$ cat src/rtl/sap_ram_loader_if.sv
// ---------------------------------------------------------------------------
// sap_ram_loader_if
// Bundles the program-byte input stream and the RAM write bus of the SAP
// program loader.
//   in_valid / in_data / in_ready : byte stream, transfer when valid & ready
//   ram_we / ram_addr / ram_data  : registered RAM write port
// Modports:
//   slave  : the loader (consumes the stream, drives the RAM bus)
//   master : the environment (produces the stream, observes the RAM bus)
// ---------------------------------------------------------------------------
interface sap_ram_loader_if #(
    parameter int ADDR_W = 4,
    parameter int DATA_W = 8
);
    logic              in_valid;
    logic [DATA_W-1:0] in_data;
    logic              in_ready;
    logic              ram_we;
    logic [ADDR_W-1:0] ram_addr;
    logic [DATA_W-1:0] ram_data;

    modport slave (
        input  in_valid,
        input  in_data,
        output in_ready,
        output ram_we,
        output ram_addr,
        output ram_data
    );

    modport master (
        output in_valid,
        output in_data,
        input  in_ready,
        input  ram_we,
        input  ram_addr,
        input  ram_data
    );
endinterface

$ cat src/rtl/sap_ram_loader.sv
// ---------------------------------------------------------------------------
// sap_ram_loader
// Loads a DEPTH-word program into the SAP RAM from a byte stream, verifies a
// trailing checksum byte, then clears and releases the CPU until it halts.
// Ports:
//   clock, reset : single clock, synchronous active-high reset
//   start        : begin a load (honoured only in IDLE, DONE, ERROR)
//   cpu_halt     : CPU decoded HALT (honoured only in RUN)
//   bus          : program byte stream in, RAM write bus out
//   cpu_clear    : one-cycle clear of CPU PC and ring counter
//   cpu_run      : CPU clock enable
//   busy/done/error : status flags
// All outputs are registers; their next values are decoded from next state.
// ---------------------------------------------------------------------------
module sap_ram_loader #(
    parameter int ADDR_W = 4,
    parameter int DATA_W = 8
) (
    input  logic                clock,
    input  logic                reset,
    input  logic                start,
    input  logic                cpu_halt,
    sap_ram_loader_if.slave     bus,
    output logic                cpu_clear,
    output logic                cpu_run,
    output logic                busy,
    output logic                done,
    output logic                error
);

    typedef enum logic [2:0] {
        ST_IDLE  = 3'd0,
        ST_LOAD  = 3'd1,
        ST_CHECK = 3'd2,
        ST_CLEAR = 3'd3,
        ST_RUN   = 3'd4,
        ST_DONE  = 3'd5,
        ST_ERROR = 3'd6
    } state_t;

    // Counter value of the last program byte; its handshake ends LOAD.
    localparam logic [ADDR_W-1:0] CNT_LAST = {ADDR_W{1'b1}};

    // Modulo-2**DATA_W checksum accumulation.
    function automatic logic [DATA_W-1:0] csum_add(
        input logic [DATA_W-1:0] a,
        input logic [DATA_W-1:0] b
    );
        return a + b;
    endfunction

    state_t            state_q, state_d;
    logic [ADDR_W-1:0] cnt_q, cnt_d;
    logic [DATA_W-1:0] acc_q, acc_d;
    logic              ram_we_q, ram_we_d;
    logic [ADDR_W-1:0] ram_addr_q, ram_addr_d;
    logic [DATA_W-1:0] ram_data_q, ram_data_d;
    logic              in_ready_q, in_ready_d;
    logic              cpu_clear_q, cpu_clear_d;
    logic              cpu_run_q, cpu_run_d;
    logic              busy_q, busy_d;
    logic              done_q, done_d;
    logic              error_q, error_d;
    logic              hs_s;
    logic [DATA_W-1:0] check_sum_s;

    // in_ready_q mirrors "state is LOAD or CHECK", so this is the handshake.
    assign hs_s        = bus.in_valid & in_ready_q;
    assign check_sum_s = csum_add(acc_q, bus.in_data);

    // Next-state, counter, accumulator and RAM write-port logic.
    always_comb begin
        state_d    = state_q;
        cnt_d      = cnt_q;
        acc_d      = acc_q;
        ram_we_d   = 1'b0;
        ram_addr_d = ram_addr_q;
        ram_data_d = ram_data_q;
        case (state_q)
            ST_IDLE, ST_DONE, ST_ERROR: begin
                if (start) begin
                    state_d = ST_LOAD;
                    cnt_d   = {ADDR_W{1'b0}};
                    acc_d   = {DATA_W{1'b0}};
                end else begin
                    state_d = state_q;
                end
            end
            ST_LOAD: begin
                if (hs_s) begin
                    ram_we_d   = 1'b1;
                    ram_addr_d = cnt_q;
                    ram_data_d = bus.in_data;
                    cnt_d      = cnt_q + ADDR_W'(1);
                    acc_d      = csum_add(acc_q, bus.in_data);
                    if (cnt_q == CNT_LAST) begin
                        state_d = ST_CHECK;
                    end else begin
                        state_d = ST_LOAD;
                    end
                end else begin
                    state_d = ST_LOAD;
                end
            end
            ST_CHECK: begin
                if (hs_s) begin
                    if (check_sum_s == {DATA_W{1'b0}}) begin
                        state_d = ST_CLEAR;
                    end else begin
                        state_d = ST_ERROR;
                    end
                end else begin
                    state_d = ST_CHECK;
                end
            end
            ST_CLEAR: begin
                state_d = ST_RUN;
            end
            ST_RUN: begin
                if (cpu_halt) begin
                    state_d = ST_DONE;
                end else begin
                    state_d = ST_RUN;
                end
            end
            default: begin
                state_d = ST_IDLE;
            end
        endcase
    end

    // Status and control outputs decoded from the next state so the registered
    // copies line up with the state register.
    always_comb begin
        in_ready_d  = 1'b0;
        cpu_clear_d = 1'b0;
        cpu_run_d   = 1'b0;
        busy_d      = 1'b0;
        done_d      = 1'b0;
        error_d     = 1'b0;
        case (state_d)
            ST_LOAD: begin
                in_ready_d = 1'b1;
                busy_d     = 1'b1;
            end
            ST_CHECK: begin
                in_ready_d = 1'b1;
                busy_d     = 1'b1;
            end
            ST_CLEAR: begin
                cpu_clear_d = 1'b1;
                busy_d      = 1'b1;
            end
            ST_RUN: begin
                cpu_run_d = 1'b1;
            end
            ST_DONE: begin
                done_d = 1'b1;
            end
            ST_ERROR: begin
                error_d = 1'b1;
            end
            default: begin
                in_ready_d = 1'b0;
            end
        endcase
    end

    // State, datapath and output registers with synchronous reset.
    always_ff @(posedge clock) begin
        if (reset) begin
            state_q     <= ST_IDLE;
            cnt_q       <= {ADDR_W{1'b0}};
            acc_q       <= {DATA_W{1'b0}};
            ram_we_q    <= 1'b0;
            ram_addr_q  <= {ADDR_W{1'b0}};
            ram_data_q  <= {DATA_W{1'b0}};
            in_ready_q  <= 1'b0;
            cpu_clear_q <= 1'b0;
            cpu_run_q   <= 1'b0;
            busy_q      <= 1'b0;
            done_q      <= 1'b0;
            error_q     <= 1'b0;
        end else begin
            state_q     <= state_d;
            cnt_q       <= cnt_d;
            acc_q       <= acc_d;
            ram_we_q    <= ram_we_d;
            ram_addr_q  <= ram_addr_d;
            ram_data_q  <= ram_data_d;
            in_ready_q  <= in_ready_d;
            cpu_clear_q <= cpu_clear_d;
            cpu_run_q   <= cpu_run_d;
            busy_q      <= busy_d;
            done_q      <= done_d;
            error_q     <= error_d;
        end
    end

    assign bus.in_ready = in_ready_q;
    assign bus.ram_we   = ram_we_q;
    assign bus.ram_addr = ram_addr_q;
    assign bus.ram_data = ram_data_q;
    assign cpu_clear    = cpu_clear_q;
    assign cpu_run      = cpu_run_q;
    assign busy         = busy_q;
    assign done         = done_q;
    assign error        = error_q;

endmodule

$ cat src/flat_wrapper.sv
// flat-port wrapper written by rule: the top's interface ports become plain ports
module sap_ram_loader_flat 
#(
    parameter int ADDR_W = 4,
    parameter int DATA_W = 8
)
  (clock, reset, start, cpu_halt, cpu_clear, cpu_run, busy, done, error, bus_in_valid, bus_in_data, bus_in_ready, bus_ram_we, bus_ram_addr, bus_ram_data);
  sap_ram_loader_if #(.ADDR_W(ADDR_W), .DATA_W(DATA_W)) bus_i ();
  input  logic clock;
  input  logic reset;
  input  logic start;
  input  logic cpu_halt;
  output logic cpu_clear;
  output logic cpu_run;
  output logic busy;
  output logic done;
  output logic error;
  input wire logic [$bits(bus_i.in_valid)-1:0] bus_in_valid;
  input wire logic [$bits(bus_i.in_data)-1:0] bus_in_data;
  output wire logic [$bits(bus_i.in_ready)-1:0] bus_in_ready;
  output wire logic [$bits(bus_i.ram_we)-1:0] bus_ram_we;
  output wire logic [$bits(bus_i.ram_addr)-1:0] bus_ram_addr;
  output wire logic [$bits(bus_i.ram_data)-1:0] bus_ram_data;
  assign bus_i.in_valid = bus_in_valid;
  assign bus_i.in_data = bus_in_data;
  assign bus_in_ready = bus_i.in_ready;
  assign bus_ram_we = bus_i.ram_we;
  assign bus_ram_addr = bus_i.ram_addr;
  assign bus_ram_data = bus_i.ram_data;
  sap_ram_loader #(.ADDR_W(ADDR_W), .DATA_W(DATA_W)) u_core (.clock(clock), .reset(reset), .start(start), .cpu_halt(cpu_halt), .bus(bus_i), .cpu_clear(cpu_clear), .cpu_run(cpu_run), .busy(busy), .done(done), .error(error));
endmodule
$ cat config.mk
export PLATFORM = ihp-sg13g2
export DESIGN_NAME = sap_ram_loader_flat
export DESIGN_NICKNAME = d
export VERILOG_FILES = /design/src/rtl/sap_ram_loader_if.sv /design/src/rtl/sap_ram_loader.sv /design/src/flat_wrapper.sv
export SDC_FILE = /design/constraint.sdc
export NUM_CORES = 1
export LEC_CHECK = 0
export ABC_AREA = 1
export BUFFER_PORTS_ARGS = -buffer_cell sg13g2_buf_2
export CAP_MARGIN = 20
export CORE_ASPECT_RATIO = 1.1
export CORE_UTILIZATION = 60
export DETAILED_ROUTE_END_ITERATION = 8
export GPL_TIMING_DRIVEN = 0
export PLACE_DENSITY_LB_ADDON = 0.05
export SETUP_SLACK_MARGIN = 0.4
export SYNTH_ARGS = -nofsm -noshare
export SYNTH_HDL_FRONTEND = slang
export SYNTH_SLANG_ARGS = --single-unit
$ cat constraint.sdc
create_clock -name clock -period 3.2 [get_ports clock]
set_input_delay 0.32 -clock clock [delete_from_list [all_inputs] [get_ports clock]]
set_output_delay 0.32 -clock clock [all_outputs]
set_load 0.01 [all_outputs]
== Yosys cells after proc, flatten, opt, wreduce, memory -nomap -nowiden ==
Index checks and enable logic that the tools add are counted.

* Add/subtract/negate cells: 2
* Multiplexer cells: 20
* Reduce and logical (&&, ||, !) cells: 9
* Bitwise logic cells: 2
* Eq/ne operators: 15

{| class="wikitable"
|+ Operators with widths
! operator !! count
|-
| $eq 3x3->1 const B || 6
|-
| $mux 8 || 2
|-
| $pmux 8 s2 || 1
|-
| $pmux 3 s5 || 1
|-
| $eq 3x2->1 const B || 4
|-
| $mux 3 || 3
|-
| $add 8x8->8 || 1
|-
| $logic_not 8->1 || 1
|-
| $mux 1 || 8
|-
| $mux 4 || 2
|-
| $pmux 4 s2 || 1
|-
| $eq 3x1->1 const B || 2
|-
| $reduce_or 3->1 || 2
|-
| $add 4x1->4 const B || 1
|-
| $eq 4x4->1 const B || 1
|-
| $mux 2 || 2
|-
| $reduce_or 2->1 || 2
|-
| $logic_not 3->1 || 1
|-
| $reduce_and 3->1 || 1
|-
| $ne 2x1->1 const B || 1
|-
| $ne 2x2->1 const B || 1
|-
| $reduce_and 2->1 || 1
|-
| $reduce_bool 2->1 || 1
|-
| $and 1x1->1 || 1
|-
| $not 1->1 || 1
|}

* Output and inout port bits: 19
* Register bits: 34
* Input bits: 13
* Word-level logic and storage cells: 60

== Depth between registers and ports, before layout ==
Gate-level depths: netlist of run 1.

* Depth in word-level cells: 8
* Gate-level depth with buffers: 20
* Gate-level depth less buffers: 20

== Worst setup path after synthesis of run 1 ==
No wires, ideal clock.

* Path type: in2reg
* Start: input bus_in_data[0]
* End: register u_core.busy_q, in the netlist u_core.busy
* Stages on the path: 19
* Buffers on the path: 0
* Slack: 1.692 ns
* Library setup time: 0.118 ns
* Data arrival time: 1.389 ns
* Required time: 3.082 ns
* Cells stage by stage: nand2_2 o21ai_1 nand2_1 nand2_2 nand2_2 nand2_2 nand2_2 nand2_2 nand2_2 nand2_2 nand2_2 nand2_1 nand2_2 nand2_2 nand3_1 nand2b_2 nand2_2 nand2_2 nand2_2

* Word-level cells in the longest chain between the ends: 8
* Elaborated cells on any way between the ends: 10
* Classes of those cells: add/sub (1); eq/ne (3); mux (4); reduce/logical (2)

{| class="wikitable"
|+ Ends and longest elaborated chain
! what !! line !! RTL
|-
| start, declared || flat_wrapper.sv:19 || <nowiki>input wire logic [$bits(bus_i.in_data)-1:0] bus_in_data;</nowiki>
|-
| $add 8x8->8 * || sap_ram_loader.sv:49 || <nowiki>return a + b;</nowiki>
|-
| $logic_not 8->1 * || sap_ram_loader.sv:107 || <nowiki>if (check_sum_s == {DATA_W{1'b0}}) begin</nowiki>
|-
| $mux 3 * || sap_ram_loader.sv:107 ||
|-
| $mux 3 * || sap_ram_loader.sv:106 || <nowiki>if (hs_s) begin</nowiki>
|-
| $pmux 3 s5 * || sap_ram_loader.sv:79 || <nowiki>case (state_q)</nowiki>
|-
| $eq 3x1->1 / $eq 3x2->1 (equally long branches) || sap_ram_loader.sv:141 || <nowiki>case (state_d)</nowiki>
|-
| $reduce_or 3->1 (no line) * || -- ||
|-
| $mux 1 * || sap_ram_loader.sv:141 ||
|-
| end signal, assigned || sap_ram_loader.sv:194 || <nowiki>busy_q <= busy_d;</nowiki>
|-
| end, declared || sap_ram_loader.sv:61 || <nowiki>logic busy_q, busy_d;</nowiki>
|}

Mark *: on every way between the ends. The rest lies on a longest branch, timed or not.
A chain may end at the register's enable or synchronous reset.

== Final worst setup path of run 1 ==
* Start: register u_core.acc_q[0]
* End: register u_core.busy_q, in the netlist u_core.busy

* Word-level cells in the longest chain between the ends: 8
* Elaborated cells on any way between the ends: 10
* Classes of those cells: add/sub (1); eq/ne (3); mux (4); reduce/logical (2)

{| class="wikitable"
|+ Ends and longest elaborated chain
! what !! line !! RTL
|-
| start, declared || sap_ram_loader.sv:54 || <nowiki>logic [DATA_W-1:0] acc_q, acc_d;</nowiki>
|-
| start signal, assigned || sap_ram_loader.sv:174 || <nowiki>acc_q <= {DATA_W{1'b0}};</nowiki>
|-
| $add 8x8->8 * || sap_ram_loader.sv:49 ||
|-
| $logic_not 8->1 * || sap_ram_loader.sv:107 ||
|-
| $mux 3 * || sap_ram_loader.sv:107 ||
|-
| $mux 3 * || sap_ram_loader.sv:106 ||
|-
| $pmux 3 s5 * || sap_ram_loader.sv:79 ||
|-
| $eq 3x1->1 / $eq 3x2->1 (equally long branches) || sap_ram_loader.sv:141 ||
|-
| $reduce_or 3->1 (no line) * || -- ||
|-
| $mux 1 * || sap_ram_loader.sv:141 ||
|}

Marked as above.

==> results, run 1 <==
- The routed length on Metal4 is 231 um.
- The kind of path behind the tightest hold check is primary input to register.
- The library cells used most frequently in the layout, excluding fill and tap cells, are inv_1 (35), dfrbpq_1 (34), tiehi (34).
- In this run the tightest slew margin relative to its limit is 0.828.
- The leakage dissipation is 81.6 nW.
- The last weighted congestion value of the routability-driven placer is 0.462.
- The number of max-fanout violations in the final report came to 0.
- Walking the worst path, the cells encountered are nand2_2 > o21ai_1 > nand2_1 > nand2_2 > xnor2_1 > nand2b_2 > nor4_2 > nand2b_2 > nor2_2 > nand3_1 > nand2b_2 > nand2_2 > nand2_2 > nand2_2.
- The cell with the biggest individual delay on the critical path is dfrbpq_1.
- The critical register-to-register path endpoint is u_core.busy$_SDFF_PP0_.
- The share of the synthesized area in compound gates (AO/OA/AOI/OAI) came to 0.120.
- Dividing the detail-routed wire length by the instance count gives 19.4 um.
- The first detailed-routing pass ran for 5 iterations.
- The total die area is around 12000 um^2.
- The number of global-route vias before repair is between 1500 and 2000.
- The maximum operating frequency is 607 MHz.
- The number of max-cap violations is 0.
- The first-pass GRT wire length is 9.48 mm.
- Summed over all nets, wire length on Metal3 after detailed routing comes to 2.09 mm.
- The clock root buffer is buf_4.
- Among all flip-flop cells after synthesis, the most frequent one is dfrbpq_1.
- The Metal2 wire length is 3.39 mm.
- The logic depth of the worst register-to-register path is 14.
- The routed layout has 1528 vias.
- Along the worst path, the maximum fanout reaches 4.
- The post-synthesis sequential area ratio is 0.517.
- Of the total synthesized cell area, the portion taken by XOR and XNOR cells is 0.0586.
- The transition time at the pin with the least slew margin is 431 ps.
- The starting density of the core is 0.649.
- Across every metal layer, demand over resource in global routing totals 0.0751.
- The number of different library cells used by synthesis comes to 21.
- After synthesis the netlist holds a flip-flop and latch count of 34.
- Setup repair after global routing left no endpoint under its margin.
- The setup skew after layout is about 6.5 ps.
- The endpoint of the most critical setup path is u_core.busy$_SDFF_PP0_.
- The flow inserted 0 tap cells.
- After technology mapping, the gate count stands at ~210.
- The power density over the cells is 225 nW/um^2.
- After global routing the overflow that remains totals 0.
- The number of buffers created by CTS is 9.
- The count of antenna-violating nets left after detailed routing is 0.
- The number of hold violations in the final report is 0.
- The highest ir drop seen on vdd is 0.00316 V.
- The half-perimeter wire length after placement is 4.54 mm.
- The number of warnings issued by yosys is 1.
- The most frequent standard cell in the layout excluding fill and tap cells is inv_1.
- The critical path starts at u_core.acc_q[0]$_SDFFE_PP0P_.
- The startpoint of the worst register-to-register path is u_core.acc_q[0]$_SDFFE_PP0P_.
- After synthesis, the share of cell area in mux cells is 0.
- The maximum clock insertion buffer count is 2.
- The later pin in the worst-skew pair is clocked with a latency of 220 ps.
- In the routed design, unresolved DRC markers number 0.
- The final cell utilization of the core is 0.795.
- Final hold analysis gives a worst-case slack of 262 ps.
- The simple-gate share of the synthesized area is 0.239.
- The longest individual stage delay on the worst path is 220 ps.
- The count of H-tree levels built during CTS is 3.
- In this run the horizontal extent of the chip is about 100 um.
- The part of the cycle the worst path needs is 0.515.
- The number of slew-limit violations in the final report is 0.
- The vertical extent of the die is 112 um.
- STA classifies the critical path endpoint as a register.
- The initial antenna violation count is 0.
- The layout overhead on the synthesized area is 22.6%.
- After floorplanning, the core was sized to cover 4960 um^2.
- TritonCTS built the clock tree.
- The mapped netlist covers between 3000 and 4000 um^2.
- After clock tree synthesis, the clock-pin slew on the worst setup and hold paths is ~40 ps.
- The via density per instance is 5.14.
- The worst setup path is launched from a register.
- The worst setup slack for register-to-register paths is 1550 ps.
- The average instance area after synthesis is 15.2 um^2.
- Buffers placed on the I/O ports in this run total 31.
- The start-to-end type of the worst setup path is register to register.
- The run finished with clean final reports.
- The tree built by TritonCTS fans out to 34 sinks.
- Hold repair after CTS inserted 0 buffers.
- The initial detailed-routing violation count is approximately 140.
- The cell that appears most often on the critical path is nand2_2.
- The antenna diode count is 0.
- For this block, the routed nets add up to about 5.8 mm of wire.
- The combinational family with the most area after synthesis is simple AND/OR/NAND/NOR gates.
- Setup violations remaining at the end of the flow were counted as 0.
- Buffers added to address setup during post-CTS repair amount to 0.
- Entering global routing, the biggest net connects 9 pins.
- The arrival time at the worst endpoint is 1750 ps.
- The row count is 19.
- The number of nets in the final layout is 306.
- The number of gates resized after CTS is 0.
- The layout filler cell count is approximately 230.
- Summed over all failing endpoints, the final setup total negative slack is 0 ps.
- Pin placement for this block handled 32 I/O pins.
- STA puts the critical path data required time at 3310 ps.
- The clock period minus worst slack is 1650 ps.
- In the final layout, the share of cells above drive strength 1 is 0.205.
==> through the flow <==
| stage | area, um^2 | instances | total power, mW | worst slack, ps |
|---|---|---|---|---|
| 3_5_place_dp | 3780 | 282 | 0.683 | 1410 |
| 5_1_grt | 3950 | 297 | 0.920 | 1400 |
| 3_3_place_gp | 3740 | 276 | 0.679 | 1460 |
| 6_report | 3950 | 297 | 0.889 | 1550 |
| 2_1_floorplan | 3460 | 245 | 0.654 | 1690 |
| 4_1_cts | 3950 | 297 | 0.891 | 1540 |
==> logic make-up (layout without fill, tap and decap cells) <==
family                    Yosys count  count (layout)
AOI/OAI and AO/OA                  42              42
xor gates and xnor gates           13              13
buffers and inverters              35              87
DFF                                34              34
other                               1              34
and+or+nand+nor                    87              87
==> worst max-delay path, delay by kind of cell, from the launching register on <==
family	cells	cell delay (ps)
simple gates	12	1040
flops	1	220
xor+xnor	1	140
compound gates	1	150
==> metal layers <==
layer | vias up | part of all wire | GRT usage
Metal3 | 42 | 0.36 | 0.100
Metal1 | 834 | - | -
Metal4 | 5 | 0.040 | 0.00332
Metal5 | - | 0.0063 | 0
Metal2 | 647 | 0.59 | 0.211
==> worst min path at each step <==
stage	to	slack, ps	cells past startpoint	startpoint
after CTS	u_core.state_q[0]$_SDFF_PP0_	260	2	reset
after floorplan	u_core.bus.ram_addr[2]$_SDFFE_PP0P_	280	2	u_core.cnt_q[2]$_SDFFE_PP0P_
after detailed placement	u_core.cnt_q[1]$_SDFFE_PP0P_	300	2	u_core.cnt_q[1]$_SDFFE_PP0P_
after global placement	u_core.cnt_q[1]$_SDFFE_PP0P_	300	2	u_core.cnt_q[1]$_SDFFE_PP0P_
after global routing	u_core.state_q[0]$_SDFF_PP0_	250	2	reset
final	u_core.state_q[0]$_SDFF_PP0_	260	2	reset
==> sequential cells by signal, indices dropped and copies added, names as in the netlist <==
signal,flops
u_core.error,1
u_core.bus.ram_we,1
u_core.acc_q,8
u_core.cpu_run,1
u_core.bus.in_ready,1
u_core.busy,1
u_core.cnt_q,4
u_core.bus.ram_data,8
u_core.done,1
u_core.state_q,3
u_core.cpu_clear,1
u_core.bus.ram_addr,4
==> power breakdown <==
group	internal, mW	switching, mW
Combinational	0.0298	0.0493
Sequential	0.593	0.00564
Clock	0.109	0.102
Total	0.732	0.157
==> cells in the mapped netlist (3+ instances only) <==
master	number	area, um^2
a22oi_1	3	32.5
nand2_1	31	225
dfrbpq_1	34	1670
buf_1	6	43.5
xnor2_1	3	43.5
nand3_1	5	45.4
nor2b_1	3	27.2
o21ai_1	16	145
nand2b_2	3	43.5
nor2_1	15	109
xor2_1	10	145
a21oi_1	23	209
nor3_1	9	81.6
inv_1	29	158
nor2_2	3	32.7
nand2_2	14	152
==> layout make-up <==
class	count	area (um^2)	share of cell area
Multi-Input combinational cell	142	1350	0.341
Clock inverter	6	32.7	0.00827
Sequential cell	34	1670	0.422
Buffer	6	43.5	0.0110
Timing Repair Buffer	37	325	0.0823
Inverter	29	158	0.0400
Tie cell	34	247	0.0625
Clock buffer	9	131	0.0331
Note: power is estimated with default switching activity, not from simulation.
==> run 2: changes to the inputs <==
--- a/config.mk
+++ b/config.mk
@@ -5,11 +5,11 @@
 export SDC_FILE = /design/constraint.sdc
 export NUM_CORES = 1
 export LEC_CHECK = 0
-export ABC_AREA = 1
+export ABC_AREA = 0
 export BUFFER_PORTS_ARGS = -buffer_cell sg13g2_buf_2
 export CAP_MARGIN = 20
 export CORE_ASPECT_RATIO = 1.1
-export CORE_UTILIZATION = 60
+export CORE_UTILIZATION = 52
 export DETAILED_ROUTE_END_ITERATION = 8
 export GPL_TIMING_DRIVEN = 0
 export PLACE_DENSITY_LB_ADDON = 0.05
==> constraint.sdc (replaced) <==
create_clock -name clock -period 1.4 [get_ports clock]
set_input_delay 0.14 -clock clock [delete_from_list [all_inputs] [get_ports clock]]
set_output_delay 0.14 -clock clock [all_outputs]
set_load 0.01 [all_outputs]
==> run 2 against run 1 <==
The flow now finishes with violations (setup timing); setup slack got worse by 1700 ps; critical path depth fell by 5; via count rose by 70%.
==> results, run 2 <==
- The flow ran to the end, but the final reports show violations.
- The checks that failed: setup timing.
- After detailed routing, the number of vias per cell comes to ~6.2.
- The initial antenna violation count was 0.
- Sorting the synthesized cells by how often they occur yields nand2_1 (39), a21oi_1 (38), dfrbpq_1 (34).
- Dividing the detail-routed wire length by the instance count gives 24.7 um.
- Counting flops and latches in the post-synthesis netlist gives 34.
- The cell count after synthesis is 273.
- Counting the fill cells in the layout gives 229.
- The number of port buffers is 30.
- Of the post-synthesis cell area, the dominant cell type holds 0.425.
- The half-perimeter wire length after placement is just over 6 mm.
- The number of max-fanout violations in the final report is 0.
- Summing all placed instances gives a cell area of 4620 um^2.
- The clock-pin transition on the worst setup and hold timing paths is 50 ps.
- For the pin with the worst max-slew slack, the measured transition is between 300 and 400 ps.
- In this run the tightest slew margin relative to its limit is 0.864.
- The number of global-route vias before repair is approximately 2400.
- The number of warnings issued by yosys is 1.
- The cell sitting at the root of the clock tree is a buf_4.
- The biggest fanout along the worst timing path is 7.
- The last weighted congestion value of the routability-driven placer is ~0.48.
- The clock tree from TritonCTS is done.
- The remaining design rule violation count is 0.
- The worst setup slack for register-to-register paths is -160 ps.
- The number of nets in the final layout is between 400 and 500.
- STA classifies the critical path startpoint as a register.
- The post-layout worst setup margin is -162 ps.
- The area of all placed cells without fillers is around 6100 um^2.
- The largest total area in the synthesized netlist belongs to dfrbpq_1.
- The highest ir drop seen on vdd is ~0.0031 V.
- The repair_antennas step left the layout with diodes totalling 0.
- For this run the aggregate overflow at the end of global routing stands at 0.
- For this design the ratio of total power to cell area is 360 nW/um^2.
- nand2_1 is the most common cell in the netlist.
- For this configuration, the core starts out at a cell density of 0.550.
- Entering global routing, the biggest net connects 9 pins.
- The number of hold violations in the final report came to 0.
- The setup skew after layout is slightly below 8 ps.
- The min-delay analysis places its worst path in the category primary input to register.
- After the first detailed-routing iteration, the DRC count stood at 206.
- The number of top-level pins is 32.
- The clock latency on the worst-skew pair is about 230 ps.
- The detailed router placed 2596 vias in this run.
- The part of the cycle the worst path needs is 1.12.
- At the placement stage, the worst setup path has a slack of -314 ps.
- The number of buffers created by CTS is 9.
- The total die area is 14900 um^2.
- The number of slew-limit violations in the final report was 0.
- The vertical extent of the die is 126 um.
- Setup violations remaining at the end of the flow were counted as 8.
- The maximum operating frequency is 640 MHz.
- The count of unique library cells instantiated by Yosys is 32.
- The region available for standard cell placement spans 7140 um^2.
- Data on the critical path arrives at its endpoint at 1650 ps.
- The count of H-tree levels built during CTS is 3.
- In the layout the commonest cells are buf_1 (49), buf_2 (41), tiehi (34).
- The layout overhead on the synthesized area is 54.8%.
- Among the stages of the critical path, the cell type that occurs most often is o21ai_1.
- The required time at the worst-slack endpoint is 1490 ps.
- The final wirelength is slightly above 10 mm.
- The number of tap instances is 0.
- In this run the mean area of a mapped cell was 14.4 um^2.
- The signal on the critical path passes through a22oi_1 > o21ai_1 > buf_2 > buf_8 > a221oi_1 > o21ai_1 > a221oi_1 > o21ai_1 > o21ai_1.
- The initialized floorplan defines 23 standard-cell rows.
- Of the cells placed in the final design, the portion with a size suffix greater than 1 is 0.350.
- The tightest hold path in the finished design has a slack of between 100 and 150 ps.
- The number of max-cap violations is 0.
- The number of detailed-route iterations in the first pass is 4.
- The longest individual stage delay on the worst path is 300 ps.
- The cell with the biggest individual delay on the critical path is a221oi_1.
- The first-pass GRT wire length is 15.8 mm.
- In this run the horizontal extent of the chip is 118 um.
- The total clock sinks is 34.
- The clock passes through at most 2 buffers.
- After synthesis the cells add up to 3920 um^2.
- Summed over all cells, the static leakage comes to around 130 nW.
- The global-route usage over all layers is 0.0962.
- Setup repair after global routing could not meet its margin everywhere.
- Sorting the synthesized cells by area gives the leading types as dfrbpq_1 (42%), a21oi_1 (8.8%), nand2_1 (7.2%).
- The count of antenna-violating nets left after detailed routing is 0.
- By startpoint and endpoint, the worst setup path is classified as register to register.
- STA classifies the critical path endpoint as a register.
- The library cell used most frequently in the layout, excluding fill and tap cells, is buf_1.
- The clock period minus worst slack is 1560 ps.
- The leading register cell type out of synthesis is dfrbpq_1.
- Of the synthesized area, sequential elements account for 0.425.
## run 2: cell types whose count changed in the layout (fill, tap and decap cells not counted), moves of 7 or more
cell / delta
xor2_1: -7
a221oi_1: +8
and2_1: +8
buf_8: +7
nand2_1: -16
or2_1: +8
nand2_2: +10
buf_16: +14
a21oi_2: +23
a21o_1: +7
a21oi_1: -8
inv_1: -24
buf_2: +10
buf_1: +37
## run 2: kinds of logic (layout without fill, tap and decap cells)
group | after synthesis | count (layout) | synth area share
XOR/XNOR | 11 | 11 | 0.0407
flip-flops | 34 | 34 | 0.425
multiplexers | 4 | 4 | 0.0185
buffers and inverters | 20 | 134 | 0.0370
AND/OR/NAND/NOR | 123 | 123 | 0.271
other | 1 | 34 | 0.00185
AO/OA/AOI/OAI | 80 | 80 | 0.206
## run 2: final timing paths
kind | startpoint | end | cells after the start
worst max-delay path | u_core.acc_q[1]$_SDFFE_PP0P_ | u_core.busy$_SDFF_PP0_ | 9
worst min-delay path | bus_in_data[3] | u_core.bus.ram_data[3]$_SDFFE_PP0P_ | 3
worst max register to register | u_core.acc_q[1]$_SDFFE_PP0P_ | u_core.busy$_SDFF_PP0_ | 9
worst min register to register | u_core.bus.ram_addr[0]$_SDFFE_PP0P_ | u_core.bus.ram_addr[0]$_SDFFE_PP0P_ | 2
## run 2: area by class of cell
| cell class | instances | area [um^2] | share of cell area |
|---|---|---|---|
| multi-input combinational | 218 | 2400 | 0.395 |
| sequential | 34 | 1670 | 0.275 |
| timing repair buffer | 98 | 1250 | 0.206 |
| buffer | 14 | 298 | 0.0490 |
| tie | 34 | 247 | 0.0406 |
| clock buffer | 10 | 138 | 0.0227 |
| inverter | 6 | 34.5 | 0.00568 |
| clock inverter | 6 | 32.7 | 0.00538 |
## run 2: critical path: cells and delay by family (launching register included)
kind / cells / cell delay, ps
compound gates: 7 / 1030
buf+inv: 2 / 190
flops: 1 / 200
## run 2: routing by layer
layer	up-vias	part of all wire	routed length [um]	global-route usage
Metal1	1240	-	-	-
Metal2	1188	0.54	5660	0.284
Metal3	164	0.35	3660	0.121
Metal4	4	0.10	1060	0.00226
Metal5	-	0.00077	8	0
## run 2: what timing repair did
action,in CTS,in global routing
hold buffers,0,0
gates cloned,0,0
setup buffers,46,9
endpoints found under the setup margin,34,34
pin swaps,51,28
gates resized for setup,97,23
## run 2: through the flow
step | cells | util | setup TNS [ps] | power (mW)
after floorplan | 306 | - | 0 | 1.47
after global placement | 336 | 0.634 | -841 | 1.52
after detailed placement | 349 | 0.647 | -5300 | 1.53
after CTS | 411 | 0.820 | -104 | 2.15
after global routing | 420 | 0.851 | -2060 | 2.26
final | 420 | 0.851 | -829 | 2.18
## run 2: report_power, final
group	total, mW	switching [mW]	internal [mW]
logic	0.333	0.162	0.171
registers	1.34	0.00750	1.33
clock network	0.514	0.258	0.257
==> run 3: changes to the inputs <==
--- a/config.mk
+++ b/config.mk
@@ -11,7 +11,6 @@
 export CORE_ASPECT_RATIO = 1.1
 export CORE_UTILIZATION = 52
 export DETAILED_ROUTE_END_ITERATION = 8
-export GPL_TIMING_DRIVEN = 0
 export PLACE_DENSITY_LB_ADDON = 0.05
 export SETUP_SLACK_MARGIN = 0.4
 export SYNTH_ARGS = -nofsm -noshare
==> run 3 against run 2 <==
The flow now finishes without violations; combinational power shrank 23%; total power shrank 4.2%; first-iteration DRC count shrank 17%; setup slack gained 200 ps; wire length shrank 13%; sequential share of layout area grew 1.9 points; clock power shrank 3%; sequential cell count is the same; largest power group unchanged; clock skew shrank 1.9 ps.
==> results, run 3 (synthesis gave the netlist of run 2 again) <==
- The run finished with clean final reports.
- The remaining design rule violation count is 0.
- The count of final setup violators is 0.
- The required time at the worst-slack endpoint is 1500 ps.
- The net count of the finished layout is 424.
- The part of the cycle the worst path needs is 0.973.
- The initial detailed-routing violation count is 171.
- For this design the static power due to leakage is 134 nW.
- The antenna diode count is 0.
- The number of max-fanout violations in the final report is 0.
- The first-pass GRT wire length is approximately 13 mm.
- The power density over the cells is 366 nW/um^2.
- The startpoint identified for the worst register-to-register timing path is u_core.acc_q[2]$_SDFFE_PP0P_.
- The worst setup slack for register-to-register paths is approximately 37 ps.
- Excluding fillers, the count of instances in the completed layout stands at approximately 420.
- Summed over all layers, the global routing overflow is 0.
- The number of cells on the worst hold path is 2.
- The number of hold buffers added after CTS was 0.
- In this design, the stage delay of the slowest critical-path cell is 200 ps.
- Of the cells placed in the final design, the portion with a size suffix greater than 1 is 0.352.
- The total clock sinks is 34.
- The row count is 23.
- Setup repair after global routing could not meet its margin everywhere.
- The clock-pin transition on the worst setup and hold timing paths is about 40 ps.
- The global-route usage over all layers is 0.0789.
- The number of placed instances, taps included, is 364.
- The number of global-route vias before repair came to about 2300.
- The number of hold violations in the final report is 0.
- In this run the tightest slew margin relative to its limit is 0.904.
- For the pin with the worst max-slew slack, the measured transition is 241 ps.
- The number of top-level pins is 32.
- The via density per instance is approximately 5.7.
- The number of tap instances is 0.
- The cell with the biggest individual delay on the critical path is dfrbpq_2.
- The worst hold path belongs to the class primary input to register.
- The startpoint class of the critical path is a register.
- The count of buffering cells on the critical path with inverters included is 2.
- The worst setup path is captured at a register.
- Traced cell by cell, the critical path runs through or2_1 > and2_2 > a221oi_1 > buf_2 > o21ai_1 > a221oi_1 > buf_2 > o21ai_1 > o21ai_1.
- The H-tree was split into 3 levels.
- The worst-case IR drop observed on VDD is 0.00405 V.
- The setup total negative slack is 0 ps.
- Clock tree synthesis inserted a total of 9 buffers.
- The initial utilization of the core area, before any placement, comes to 0.550.
- The clock latency on the worst-skew pair is ~230 ps.
- The hold path startpoint is reset.
- The layout overhead on the synthesized area is 45.7%.
- Clock tree synthesis selected as its root buffer the cell buf_4.
- The multi-input logic area is 2390 um^2.
- The count of antenna-violating nets left after detailed routing is 0.
- In this run the critical register-to-register path is captured at u_core.state_q[0]$_SDFF_PP0_.
- Once detailed placement completed, the half-perimeter wirelength came to 5.88 mm.
- The arrival time at the worst endpoint is 1460 ps.
- The most frequent standard cell in the layout excluding fill and tap cells is buf_2.
- At the end of routability-driven placement, the weighted congestion stood at 0.490.
- The initial antenna violation count is 0.
- The placeable core area is 7140 um^2.
- The number of vias after detailed routing is 2347.
- Timing would allow up to ~730 MHz.
- Buffers placed on the I/O ports in this run total 31.
- By instance count, the cell type seen most on the critical path is o21ai_1.
- The maximum clock insertion buffer count is 2.
- TritonCTS built the clock tree.
- The kind of cell with the highest combined delay on the critical path is compound AO/OA/AOI/OAI gates.
- Counting the fill cells in the layout gives 284.
- The die covers 14900 um^2.
- The worst hold path terminates at u_core.cnt_q[3]$_SDFFE_PP0P_.
- The number of detailed-route iterations in the first pass is 4.
- The largest net degree at the start of global routing is 9.
- The floorplan step set the die width to 118 um.
- Between clock sinks in the finished design, the worst skew comes to about 6.0 ps.
- Along the worst path, the maximum fanout reaches 4.
- The number of slew-limit violations in the final report came to 0.
- In the layout the commonest cells are buf_2 (49), buf_1 (46), tiehi (34).
- The area of all sequential standard cells is 1680 um^2.
- The tool flagged a number of max-cap violations equal to 0.
- The vertical extent of the die is ~130 um.
- Dividing the detail-routed wire length by the instance count gives between 20 and 25 um.
- The clock period minus worst slack is about 1400 ps.
- The start-to-end type of the worst setup path is register to register.
- The logic depth of the worst register-to-register path is 9.
- For this block, the routed nets add up to 9.04 mm of wire.
## run 3: cell type report
cell class                      count  share of cell area
Clock inverter                      6             0.00571
Inverter                            6             0.00571
Multi-Input combinational cell    218               0.417
Tie cell                           34              0.0432
Timing Repair Buffer              108               0.211
Sequential cell                    34               0.294
Clock buffer                        9              0.0228
## run 3: metal layers
metal | GRT usage | vias to the layer above | wire [um]
Metal2 | 0.216 | 1046 | 5160
Metal3 | 0.112 | 79 | 3310
Metal1 | - | 1220 | -
Metal5 | 0 | - | 42
Metal4 | 0.00161 | 2 | 536
## run 3: worst max-delay path by stage
stage          depth (start not counted)                         start                           end  slack (ps)
4_1_cts                                9  u_core.acc_q[0]$_SDFFE_PP0P_  u_core.state_q[0]$_SDFF_PP0_          50
3_3_place_gp                           9                bus_in_data[0]  u_core.acc_q[7]$_SDFFE_PP0P_         -20
6_report                               9  u_core.acc_q[2]$_SDFFE_PP0P_  u_core.state_q[0]$_SDFF_PP0_          40
5_1_grt                                8  u_core.acc_q[2]$_SDFFE_PP0P_  u_core.state_q[2]$_SDFF_PP0_         -90
2_1_floorplan                          8  u_core.acc_q[1]$_SDFFE_PP0P_        u_core.busy$_SDFF_PP0_          70
3_5_place_dp                           9                bus_in_data[0]  u_core.acc_q[7]$_SDFFE_PP0P_         -50
## run 3: what timing repair did
item / in CTS / in global routing
pin swaps: 33 / 26
gates cloned: 0 / 0
resized for setup: 56 / 47
setup endpoints to repair: 33 / 34
setup buffers: 24 / 12
## run 3: worst reg2reg max path: stages, from the launching register on
cell,delay [ps]
dfrbpq_2,200
or2_1,130
and2_2,110
a221oi_1,120
buf_2,120
o21ai_1,100
a221oi_1,170
buf_2,120
o21ai_1,70
o21ai_1,80
## run 3: where the power goes
| group | total, mW | internal (mW) | switching, mW |
|---|---|---|---|
| combinational | 0.255 | 0.115 | 0.141 |
| clock | 0.501 | 0.248 | 0.253 |
| sequential | 1.34 | 1.33 | 0.00630 |
## run 3: metrics by stage
| stage | instance area [um^2] | power (mW) | util | setup slack, ps | hold slack (ps) |
|---|---|---|---|---|---|
| 3_5_place_dp | 4680 | 1.53 | 0.656 | -54.6 | 292 |
| 2_1_floorplan | 4250 | 1.47 | - | 65.5 | 246 |
| 6_report | 5720 | 2.09 | 0.801 | 37.5 | 95.7 |
| 5_1_grt | 5720 | 2.17 | 0.801 | -86.6 | 96.0 |
| 3_3_place_gp | 4680 | 1.53 | 0.656 | -20.5 | 287 |
| 4_1_cts | 5330 | 2.05 | 0.747 | 48.5 | 78.4 |
